[config.mk]
export PLATFORM = ihp-sg13g2
export DESIGN_NAME = fib_lpm_lookup
export DESIGN_NICKNAME = d
export VERILOG_FILES = /design/src/rtl/fib_lpm_lookup_pkg.sv /design/src/rtl/fib_lpm_lookup_entry_ram.sv /design/src/rtl/fib_lpm_lookup.sv
export SDC_FILE = /design/constraint.sdc
export NUM_CORES = 2
export LEC_CHECK = 0
export ABC_CLOCK_PERIOD_IN_PS = 6600
export BUFFER_PORTS_ARGS = -buffer_cell sg13g2_buf_4
export CAP_MARGIN = 10
export CORE_ASPECT_RATIO = 1.4
export CORE_MARGIN = 20
export CORE_UTILIZATION = 40
export DETAILED_ROUTE_END_ITERATION = 7
export GPL_TIMING_DRIVEN = 0
export PLACE_DENSITY = 0.67
export SYNTH_ARGS = -nofsm -noshare
export SYNTH_HDL_FRONTEND = slang
export SYNTH_SLANG_ARGS = --single-unit
[constraint.sdc]
create_clock -name sys_clk -period 6.6 [get_ports sys_clk]
set_input_delay 1.98 -clock sys_clk [delete_from_list [all_inputs] [get_ports sys_clk]]
set_output_delay 1.98 -clock sys_clk [all_outputs]
set_load 0.05 [all_outputs]
[src/rtl/fib_lpm_lookup_pkg.sv]
// Shared widths, route entry layout and prefix-mask helper for the LPM forwarding table.
package fib_lpm_lookup_pkg;

  localparam int unsigned IP_W   = 32;
  localparam int unsigned MAC_W  = 48;
  localparam int unsigned PLEN_W = 6;
  localparam int unsigned PORT_W = 4;

  localparam logic [PORT_W-1:0] NIC_PORT_DEF = 4'hF;
  localparam logic [PLEN_W-1:0] PLEN_MAX     = 6'd32;

  typedef struct packed {
    logic [IP_W-1:0]   prefix;
    logic [PLEN_W-1:0] plen;
    logic [IP_W-1:0]   nexthop;
    logic [MAC_W-1:0]  dmac;
    logic [PORT_W-1:0] port;
  } fib_route_t;

  typedef struct packed {
    logic       valid;
    fib_route_t route;
  } fib_entry_t;

  // Network mask with the top plen bits set; plen 0 is the default route.
  function automatic logic [IP_W-1:0] plen_mask(input logic [PLEN_W-1:0] plen);
    if (plen == '0) return '0;
    return ~({IP_W{1'b1}} >> plen);
  endfunction

endpackage

[src/rtl/fib_lpm_lookup_entry_ram.sv]
// Route table storage: one synchronous write port, one asynchronous read port.
// Valid bits sit in a resettable vector so a reset empties the table without clearing payloads.
module fib_lpm_lookup_entry_ram
  import fib_lpm_lookup_pkg::*;
#(
  parameter int unsigned Entries = 16,
  parameter int unsigned IdxW    = 4
) (
  input  logic            clk,
  input  logic            rst,
  input  logic            i_we,
  input  logic [IdxW-1:0] i_waddr,
  input  fib_entry_t      i_wdata,
  input  logic [IdxW-1:0] i_raddr,
  output fib_entry_t      o_rdata
);

  fib_route_t         r_mem [Entries];
  logic [Entries-1:0] r_valid;

  always_ff @(posedge clk) begin
    if (i_we) r_mem[i_waddr] <= i_wdata.route;
  end

  always_ff @(posedge clk) begin
    if (rst) begin
      r_valid <= '0;
    end else if (i_we) begin
      r_valid[i_waddr] <= i_wdata.valid;
    end
  end

  always_comb begin
    o_rdata       = '0;
    o_rdata.valid = r_valid[i_raddr];
    o_rdata.route = r_mem[i_raddr];
  end

endmodule

[src/rtl/fib_lpm_lookup.sv]
// Longest-prefix-match FIB lookup: scans one table entry per cycle and returns the
// next hop, egress MACs and forward port; misses are steered to the NIC port.
module fib_lpm_lookup
  import fib_lpm_lookup_pkg::*;
#(
  parameter int unsigned       Entries  = 16,
  parameter logic [PORT_W-1:0] MaxPort  = 4'h3,
  parameter logic [PORT_W-1:0] NicPort  = NIC_PORT_DEF,
  localparam int unsigned      IdxW     = $clog2(Entries),
  localparam int unsigned      NumPorts = 32'(MaxPort) + 32'd1
) (
  input  logic                      sys_clk,
  input  logic                      sys_rst,
  input  logic [MAC_W*NumPorts-1:0] int_mac_addr,
  input  logic                      cfg_we,
  input  logic [IdxW-1:0]           cfg_idx,
  input  logic                      cfg_valid,
  input  logic [IP_W-1:0]           cfg_prefix,
  input  logic [PLEN_W-1:0]         cfg_plen,
  input  logic [IP_W-1:0]           cfg_nexthop,
  input  logic [MAC_W-1:0]          cfg_dmac,
  input  logic [PORT_W-1:0]         cfg_port,
  output logic                      cfg_err,
  input  logic                      req,
  input  logic [IP_W-1:0]           search_ip,
  output logic                      ack,
  output logic                      hit,
  output logic [IP_W-1:0]           dest_ip,
  output logic [MAC_W-1:0]          src_mac,
  output logic [MAC_W-1:0]          dest_mac,
  output logic [PORT_W-1:0]         forward_port,
  output logic                      busy
);

  typedef enum logic [1:0] {ST_IDLE, ST_SCAN, ST_DONE} state_t;

  state_t            r_state;
  logic [IdxW-1:0]   r_idx;
  logic [IP_W-1:0]   r_search_ip;
  logic              r_best_found;
  logic [PLEN_W-1:0] r_best_len;
  logic [IP_W-1:0]   r_best_nh;
  logic [MAC_W-1:0]  r_best_dmac;
  logic [PORT_W-1:0] r_best_port;

  logic              r_ack;
  logic              r_hit;
  logic              r_busy;
  logic              r_cfg_err;
  logic [IP_W-1:0]   r_dest_ip;
  logic [MAC_W-1:0]  r_src_mac;
  logic [MAC_W-1:0]  r_dest_mac;
  logic [PORT_W-1:0] r_forward_port;

  logic              w_cfg_reject;
  logic              w_cfg_wr;
  fib_entry_t        w_wr_entry;
  fib_entry_t        w_rd_entry;
  fib_entry_t        w_cur_entry;
  logic              w_match;
  logic              w_better;
  logic [MAC_W-1:0]  w_src_mac;

  assign w_cfg_reject = (cfg_plen > PLEN_MAX) || ((cfg_port > MaxPort) && (cfg_port != NicPort));
  assign w_cfg_wr     = cfg_we && !w_cfg_reject;

  always_comb begin
    w_wr_entry               = '0;
    w_wr_entry.valid         = cfg_valid;
    w_wr_entry.route.prefix  = cfg_prefix;
    w_wr_entry.route.plen    = cfg_plen;
    w_wr_entry.route.nexthop = cfg_nexthop;
    w_wr_entry.route.dmac    = cfg_dmac;
    w_wr_entry.route.port    = cfg_port;
  end

  fib_lpm_lookup_entry_ram #(
    .Entries (Entries),
    .IdxW    (IdxW)
  ) u_entry_ram (
    .clk     (sys_clk),
    .rst     (sys_rst),
    .i_we    (w_cfg_wr),
    .i_waddr (cfg_idx),
    .i_wdata (w_wr_entry),
    .i_raddr (r_idx),
    .o_rdata (w_rd_entry)
  );

  // A write landing on the entry being scanned this cycle is seen by the current lookup.
  assign w_cur_entry = (w_cfg_wr && (cfg_idx == r_idx)) ? w_wr_entry : w_rd_entry;

  assign w_match  = w_cur_entry.valid &&
                    (((r_search_ip ^ w_cur_entry.route.prefix) & plen_mask(w_cur_entry.route.plen)) == '0);
  assign w_better = w_match && (!r_best_found || (w_cur_entry.route.plen > r_best_len));

  // Interface MAC of the winning port; NIC-bound routes have no source MAC.
  always_comb begin
    w_src_mac = '0;
    for (int unsigned p = 0; p < NumPorts; p++) begin
      if (r_best_port == PORT_W'(p)) w_src_mac = int_mac_addr[MAC_W*p +: MAC_W];
    end
  end

  always_ff @(posedge sys_clk) begin
    if (sys_rst) begin
      r_state        <= ST_IDLE;
      r_idx          <= '0;
      r_search_ip    <= '0;
      r_best_found   <= 1'b0;
      r_best_len     <= '0;
      r_best_nh      <= '0;
      r_best_dmac    <= '0;
      r_best_port    <= '0;
      r_ack          <= 1'b0;
      r_hit          <= 1'b0;
      r_busy         <= 1'b0;
      r_cfg_err      <= 1'b0;
      r_dest_ip      <= '0;
      r_src_mac      <= '0;
      r_dest_mac     <= '0;
      r_forward_port <= '0;
    end else begin
      r_ack     <= 1'b0;
      r_cfg_err <= cfg_we && w_cfg_reject;
      case (r_state)
        ST_IDLE: begin
          r_busy <= req;
          if (req) begin
            r_search_ip  <= search_ip;
            r_idx        <= '0;
            r_best_found <= 1'b0;
            r_best_len   <= '0;
            r_state      <= ST_SCAN;
          end
        end
        ST_SCAN: begin
          if (w_better) begin
            r_best_found <= 1'b1;
            r_best_len   <= w_cur_entry.route.plen;
            r_best_nh    <= w_cur_entry.route.nexthop;
            r_best_dmac  <= w_cur_entry.route.dmac;
            r_best_port  <= w_cur_entry.route.port;
          end
          if (r_idx == IdxW'(Entries - 1)) r_state <= ST_DONE;
          else                             r_idx   <= r_idx + 1'b1;
        end
        ST_DONE: begin
          r_ack          <= 1'b1;
          r_hit          <= r_best_found;
          r_forward_port <= r_best_found ? r_best_port : NicPort;
          r_dest_ip      <= (r_best_found && (r_best_nh != '0)) ? r_best_nh : r_search_ip;
          r_dest_mac     <= r_best_found ? r_best_dmac : '0;
          r_src_mac      <= r_best_found ? w_src_mac : '0;
          r_state        <= ST_IDLE;
        end
        default: r_state <= ST_IDLE;
      endcase
    end
  end

  assign ack          = r_ack;
  assign hit          = r_hit;
  assign busy         = r_busy;
  assign cfg_err      = r_cfg_err;
  assign dest_ip      = r_dest_ip;
  assign src_mac      = r_src_mac;
  assign dest_mac     = r_dest_mac;
  assign forward_port = r_forward_port;

endmodule
Yosys cells after proc, flatten, opt, wreduce, memory -nomap -nowiden

Memory sizes are Yosys's and may differ from the RTL's. A register that Yosys moved wholly into a read port is not among the register bits.
Index checks and enable logic that the tools add are counted.

Register bits: 281
Bits in writable memories: 1952
Input port bits: 355
Output and inout bits: 136
Logic and storage cells: 98
Memories kept: 1

Memories:

| name              | words | width | read ports | clocked after memory_dff | write ports | RTL line                       | text |
|---|---|---|---|---|---|---|---|
| u_entry_ram.r_mem | 16    | 122   | 1          | 1                        | 1           | fib_lpm_lookup_entry_ram.sv:18 | `fib_route_t r_mem [Entries];` |

Add/subtract/negate cells: 1
Order comparisons: 6
Equal/unequal tests: 12
Shift-type cells: 1
Mux-type cells: 34
Bitwise logic cells: 3
Reduce and logical (&&, ||, !) cells: 23

Operators with widths:

| kind                    | count |
|---|---|
| $mux W48                | 6 |
| $mux W123               | 1 |
| $mux W32                | 3 |
| $and A32 B32 Y32        | 1 |
| $logic_not A32 Y1       | 1 |
| $not A32 Y32            | 1 |
| $reduce_bool A32 Y1     | 1 |
| $shr A32 B6 Y32 const A | 1 |
| $xor A32 B32 Y32        | 1 |
| $mux W4                 | 5 |
| $bwmux W16              | 1 |
| $mux W6                 | 2 |
| $pmux W6 S2             | 1 |
| $lt A4 B5 Y1 const B    | 2 |
| $eq A4 B2 Y1 const B    | 2 |
| $logic_and A1 B1 Y1     | 8 |
| $mux W1                 | 8 |
| $ne A2 B2 Y1 const B    | 4 |
| $pmux W4 S2             | 1 |
| $gt A6 B6 Y1            | 1 |
| $gt A6 B6 Y1 const B    | 1 |
| $logic_not A6 Y1        | 1 |
| $reduce_and A2 Y1       | 3 |
| $reduce_and A3 Y1       | 2 |
| other kinds (19)        | 22 |

Logic depth before layout (Yosys ltp)

Word-level depth: 16
Gate-level depth with buffers: 19
Depth with buffers taken out: 11

Modules after synthesis

From an unflattened synthesis, not the netlist that was laid out.

Cells, all modules: 7371
Area total of the unflattened synthesis: 192699.5 µm²

Modules (own cells, without submodules):

| module                   | instances | cells each | area an instance (µm²) | sequential area each (µm²) |
|---|---|---|---|---|
| fib_lpm_lookup_entry_ram | 1         | 5511       | 163894.5               | 96410.0 |
| fib_lpm_lookup           | 1         | 1860       | 28805.0                | 12982.0 |

Worst setup path after synthesis

OpenSTA, ideal clock, no wires.

Kind: input to register
From: input cfg_port[3]
To: register r_best_dmac[39]
Setup time: 118 ps
Data arrival time: 3990 ps
Required time: 6482 ps
Slack: 2492 ps
Stages: 17
Buffers on the path: 6
Cell sequence: buf_8 > nand4_1 > a21o_1 > buf_4 > or3_1 > buf_8 > mux2_1 > xor2_1 > or4_1 > o21ai_1 > nand4_1 > or4_1 > or2_1 > buf_4 > buf_16 > buf_16 > mux2_1

Word-level cells in the longest chain between the ends: 15
Elaborated cells between the ends (all ways): 21
Those cells by class: 2 x order compare; 1 x eq/ne; 1 x shift; 3 x mux; 3 x bitwise; 11 x reduce/logical

Ends and longest elaborated chain:

| element                                                    | RTL line                                           | text |
|---|---|---|
| start: declaration                                         | fib_lpm_lookup.sv:22                               | `input logic [PORT_W-1:0] cfg_port,` |
| $gt A4 B2 Y1 / $ne A4 B4 Y1 (equally long branches)        | fib_lpm_lookup.sv:64                               | `assign w_cfg_reject = (cfg_plen > PLEN_MAX) \|\| ((cfg_port > MaxPort) && (cfg_port != NicPort));` |
| $logic_and A1 B1 Y1 *                                      | fib_lpm_lookup.sv:64                               |  |
| $logic_or A1 B1 Y1 *                                       | fib_lpm_lookup.sv:64                               |  |
| $logic_not A1 Y1 *                                         | fib_lpm_lookup.sv:65                               | `assign w_cfg_wr = cfg_we && !w_cfg_reject;` |
| $logic_and A1 B1 Y1 *                                      | fib_lpm_lookup.sv:65                               |  |
| $logic_and A1 B1 Y1 *                                      | fib_lpm_lookup.sv:91                               | `assign w_cur_entry = (w_cfg_wr && (cfg_idx == r_idx)) ? w_wr_entry : w_rd_entry;` |
| $mux W123 *                                                | fib_lpm_lookup.sv:91                               |  |
| $shr A32 B6 Y32 / $logic_not A6 Y1 (equally long branches) | fib_lpm_lookup_pkg.sv:28, fib_lpm_lookup_pkg.sv:27 |  |
| $not A32 Y32 / $mux W1 (equally long branches)             | fib_lpm_lookup_pkg.sv:28, fib_lpm_lookup_pkg.sv:27 |  |
| $mux W32                                                   | fib_lpm_lookup_pkg.sv:28                           | `return ~({IP_W{1'b1}} >> plen);` |
| $and A32 B32 Y32                                           | fib_lpm_lookup.sv:94                               | `(((r_search_ip ^ w_cur_entry.route.prefix) & plen_mask(w_cur_entry.route.plen)) == '0);` |
| $logic_not A32 Y1                                          | fib_lpm_lookup.sv:94                               |  |
| $logic_and A1 B1 Y1                                        | fib_lpm_lookup.sv:93                               | `assign w_match = w_cur_entry.valid &&` |
| $logic_and A1 B1 Y1                                        | fib_lpm_lookup.sv:95                               | `assign w_better = w_match && (!r_best_found \|\| (w_cur_entry.route.plen > r_best_len));` |
| $reduce_and A2 Y1 (no source line)                         | n/a                                                |  |
| end signal: assignment                                     | fib_lpm_lookup.sv:142                              | `r_best_dmac <= w_cur_entry.route.dmac;` |
| end: declaration                                           | fib_lpm_lookup.sv:43                               | `logic [MAC_W-1:0] r_best_dmac;` |

Mark *: on every way between the ends. The rest lies on a longest branch, timed or not.
A chain may end at the register's enable or synchronous reset.

Final worst setup path

From: input cfg_plen[2]
To: register r_best_nh[20]

Word-level cells in the longest chain between the ends: 14
Elaborated cells between the ends (all ways): 19
Those cells by class: 2 x order compare; 1 x shift; 3 x mux; 3 x bitwise; 10 x reduce/logical

Ends and longest elaborated chain:

| element                                                    | RTL line                                           | text |
|---|---|---|
| start: declaration                                         | fib_lpm_lookup.sv:19                               | `input logic [PLEN_W-1:0] cfg_plen,` |
| $gt A6 B6 Y1                                               | fib_lpm_lookup.sv:64                               |  |
| $logic_or A1 B1 Y1                                         | fib_lpm_lookup.sv:64                               |  |
| $logic_not A1 Y1                                           | fib_lpm_lookup.sv:65                               |  |
| $logic_and A1 B1 Y1                                        | fib_lpm_lookup.sv:65                               |  |
| $logic_and A1 B1 Y1                                        | fib_lpm_lookup.sv:91                               |  |
| $mux W123 *                                                | fib_lpm_lookup.sv:91                               |  |
| $shr A32 B6 Y32 / $logic_not A6 Y1 (equally long branches) | fib_lpm_lookup_pkg.sv:28, fib_lpm_lookup_pkg.sv:27 |  |
| $not A32 Y32 / $mux W1 (equally long branches)             | fib_lpm_lookup_pkg.sv:28, fib_lpm_lookup_pkg.sv:27 |  |
| $mux W32                                                   | fib_lpm_lookup_pkg.sv:28                           |  |
| $and A32 B32 Y32                                           | fib_lpm_lookup.sv:94                               |  |
| $logic_not A32 Y1                                          | fib_lpm_lookup.sv:94                               |  |
| $logic_and A1 B1 Y1                                        | fib_lpm_lookup.sv:93                               |  |
| $logic_and A1 B1 Y1                                        | fib_lpm_lookup.sv:95                               |  |
| $reduce_and A2 Y1 (no source line)                         | n/a                                                |  |
| end signal: assignment                                     | fib_lpm_lookup.sv:141                              | `r_best_nh <= w_cur_entry.route.nexthop;` |
| end: declaration                                           | fib_lpm_lookup.sv:42                               | `logic [IP_W-1:0] r_best_nh;` |

Marked as above.

==> reports/summary.txt <==
Status: finished with violations
Failing checks: max-fanout violations
Num CTS Buffers: 353
Slowest-stage cell, CP: buf_1
DR iter-0 viols: 5,191
H-Tree Level Count: 6
Remaining Overflow, GRT: 0
Via count: 71,500
CP max stage delay: 0.37 ns
Seq. cell area: 0.110 mm2
Core Box Area: 0.470 mm2
Die area: 0.530 mm2
Nets@finish: 11,100
Initial core utilization: 40.3%
Max-fanout violation count: 4
DRC viols: 0
Rel. slew slack: 69.3%
Max VDD drop: 3230 uV
Critical path launch point type: input pin
Cts hold-fix bufs: 0
Final WS setup: 0.318 ns
Clk pin slew, worst setup/hold paths: 0.02 ns
Setup CP Type: in -> reg
Top cells by count, synth: 2,237 x dfrbpq_1, 2,023 x mux2_1, 727 x buf_1, 591 x mux4_1, 473 x nand2_1
Clock Tree Root: buf_16
CTS tree: done
Number of top-level pins: 491
R2R depth: 21
TAP cells: 0
Fin. Hold Viols: 0
FF-to-FF End: r_best_nh[20]
Clock latency on the worst-skew pair: 0.45 ns
Max-Cap Viols: 0
Die W: 621 um
Synth Instances: 7,199
Max clock buf depth: 4
CP endpoint kind: register
Total wire length: 526 mm
Total GRT Usage: 12.4%
R2R Setup Slk: 1.28 ns
Sink Count: 2,237
Mapped Area: 0.189 mm2
Area Overhead vs Synth: 23.2%
Placed Cells: 10,400
Final Setup Violations: 0
Synth unique cells: 36
Vias in the first global route: 72,600
Fmax: 0.159 GHz
Initial antenna violation count: 53
Flops & latches, synth: 2,237
Detailed placer's ending HPWL: 417 mm
Worst path cell trace: buf_4 -> buf_1 -> nor3_2 -> a21oi_2 -> or3_1 -> buf_8 -> buf_1 -> buf_16 -> buf_1 -> buf_8 -> buf_2 -> mux2_1 -> and2_1 -> o21ai_1 -> a221oi_1 -> nand4_1 -> or4_1 -> or2_1 -> buf_4 -> buf_16 -> buf_2 -> buf_16 -> buf_1 -> mux2_1
Share of layout cells above drive strength 1: 8.09%
Seq/Total Area, Yosys: 58.0%
YS warnings: 1
Buffer count from post-CTS setup fixing: 0
Synth Flop Type: dfrbpq_1
Worst path required time: 6.92 ns
Cell family with most CP delay: buffers and inverters
Pin count of the biggest net entering global routing: 11
TNS Setup: 0 ns
Power Dens Cells: 153 mW/mm2
Buf/Inv on CP: 13
Height of the die: 854 um
CP arrival: 6.60 ns
Count leader, synth: dfrbpq_1
Stages on the worst setup path: 24
Count of pins over their slew limit: 0
Place WS: -0.957 ns
Worst Path Max Fanout: 8
Syn_area_per_cell: 26.3 um2
Filler instances: 24,700
Critical path endpoint: r_best_nh[20]
Area leader, netlist: dfrbpq_1
Fin cells: 10,800
Most used cell, CP: buf_1
Top cell type's share of synthesized area: 58.0%
Multi-input gate area: 0.0724 mm2
Leakage power: 16,500 nW
Vias per cell: 6.60
Layout Skew: 0.0218 ns
Worst slew pin tran: 0.769 ns
Cell Rows: 214
RePlAce Congestion: 0.556
First-pass GRT wire length: 714 mm
Tmin final: 6.28 ns
Period utilisation layout: 95.2%
Wire per inst: 48.6 um
IO buf count: 363
ANT nets after route: 0
Unrepaired setup endpoints after global routing: false
Critical Path Source: cfg_plen[2]
HP Class: reg -> reg
Leading post-synthesis cells by cell area: dfrbpq_1 58%, mux2_1 19%, mux4_1 12%
Drt first pass iters: 5
-- worst min-delay path by stage --
stage | start | slack (ns) | end | depth (start not counted)
global route | u_entry_ram.r_mem[8][116] | 0.29 | u_entry_ram.r_mem[8][116] | 2
finish | u_entry_ram.r_mem[6][86] | 0.28 | u_entry_ram.r_mem[6][86] | 2
detailed placement | u_entry_ram.r_mem[6][86] | 0.28 | u_entry_ram.r_mem[6][86] | 2
floorplan | u_entry_ram.r_mem[11][89] | 0.26 | u_entry_ram.r_mem[11][89] | 2
CTS | u_entry_ram.r_mem[6][86] | 0.28 | u_entry_ram.r_mem[6][86] | 2
global placement | u_entry_ram.r_mem[6][116] | 0.27 | u_entry_ram.r_mem[6][116] | 2
-- layout make-up --
type / count / area share, %
Sequential cell: 2237 / 47.0
Multi-Input combinational cell: 4102 / 31.1
Clock buffer: 393 / 7.65
Tie cell: 2237 / 6.97
Timing Repair Buffer: 973 / 4.16
Buffer: 832 / 3.00
Inverter: 27 / 0.0639
Antenna cell: 17 / 0.0397
Clock inverter: 2 / 0.00545
-- placed cells by master, fill, tap and decap left out, drive strengths merged, types with 6 or more instances in the layout --
cell / n
a21o: 11
a21oi: 198
a221oi: 9
a22oi: 199
and2: 17
antennanp: 17
buf: 2198
dfrbpq: 2237
inv: 29
mux2: 2023
mux4: 591
nand2: 476
nand2b: 17
nand3: 60
nand4: 12
nor2: 148
nor2b: 101
nor3: 50
nor4: 13
o21ai: 121
or2: 6
tiehi: 2237
xnor2: 12
xor2: 26
-- logic make-up (layout without fill, tap and decap cells) --
kind of cell,Yosys count,count (layout),share of synthesized area (%)
buf+inv,859,2227,3.78
simple gates,912,912,3.84
compound gates,538,538,2.82
xor+xnor,38,38,0.292
flops,2237,2237,58.0
other cells,1,2254,0.00384
mux,2614,2614,31.3
-- worst register-to-register path, stage by stage, from the launching register on --
cell and delay (ns):
dfrbpq_1 0.17, buf_2 0.09, buf_8 0.09, buf_1 0.37, buf_4 0.26, buf_1 0.53
buf_8 0.24, buf_1 0.53, mux4_1 0.40, mux4_1 0.33, xor2_1 0.15, a221oi_1 0.26
nand3_1 0.16, o21ai_1 0.15, nand4_1 0.17, or2_1 0.16, buf_4 0.17, buf_16 0.15
buf_2 0.25, buf_16 0.17, buf_1 0.21, mux2_1 0.19
-- per-stage QoR --
stage / hold WS, ns / util, % / area (um2) / power (mW)
final: 0.285 / 49.6 / 233000 / 35.6
after global routing: 0.294 / 49.6 / 233000 / 36.2
after floorplan: 0.262 / - / 205000 / 21.9
after CTS: 0.283 / 49.6 / 233000 / 35.5
after global placement: 0.271 / 44.8 / 211000 / 22.4
after detailed placement: 0.276 / 45.8 / 215000 / 22.6
-- registers in the layout, summed over array words and instances, names as in the netlist, 6 cells and up, named ones only --
signal	cells
r_best_len	6
r_best_nh	32
r_best_dmac	48
src_mac	48
u_entry_ram.r_valid	16
dest_mac	48
dest_ip	32
u_entry_ram.r_mem	1952
r_search_ip	32
-- report_power, final --
group / switching (mW) / internal [mW]
Clock: 4.38 / 8.65
Sequential: 0.434 / 20.0
Combinational: 0.973 / 1.13
Total: 5.79 / 29.8
-- routing by layer --
layer,share of wire (%),vias up,global-route usage (%),routed length [um]
Metal1,-,33700,-,-
Metal2,51,34900,30.4,271000
Metal3,41,2734,18.2,214000
Metal4,7.6,94,2.15,40100
Metal5,0.26,-,0.0391,1340
-- what timing repair did --
item	in CTS	in global routing
gates cloned	0	0
setup endpoints to repair	39	27
gates resized for setup	2	2
Power figures use the tool's default switching activity.
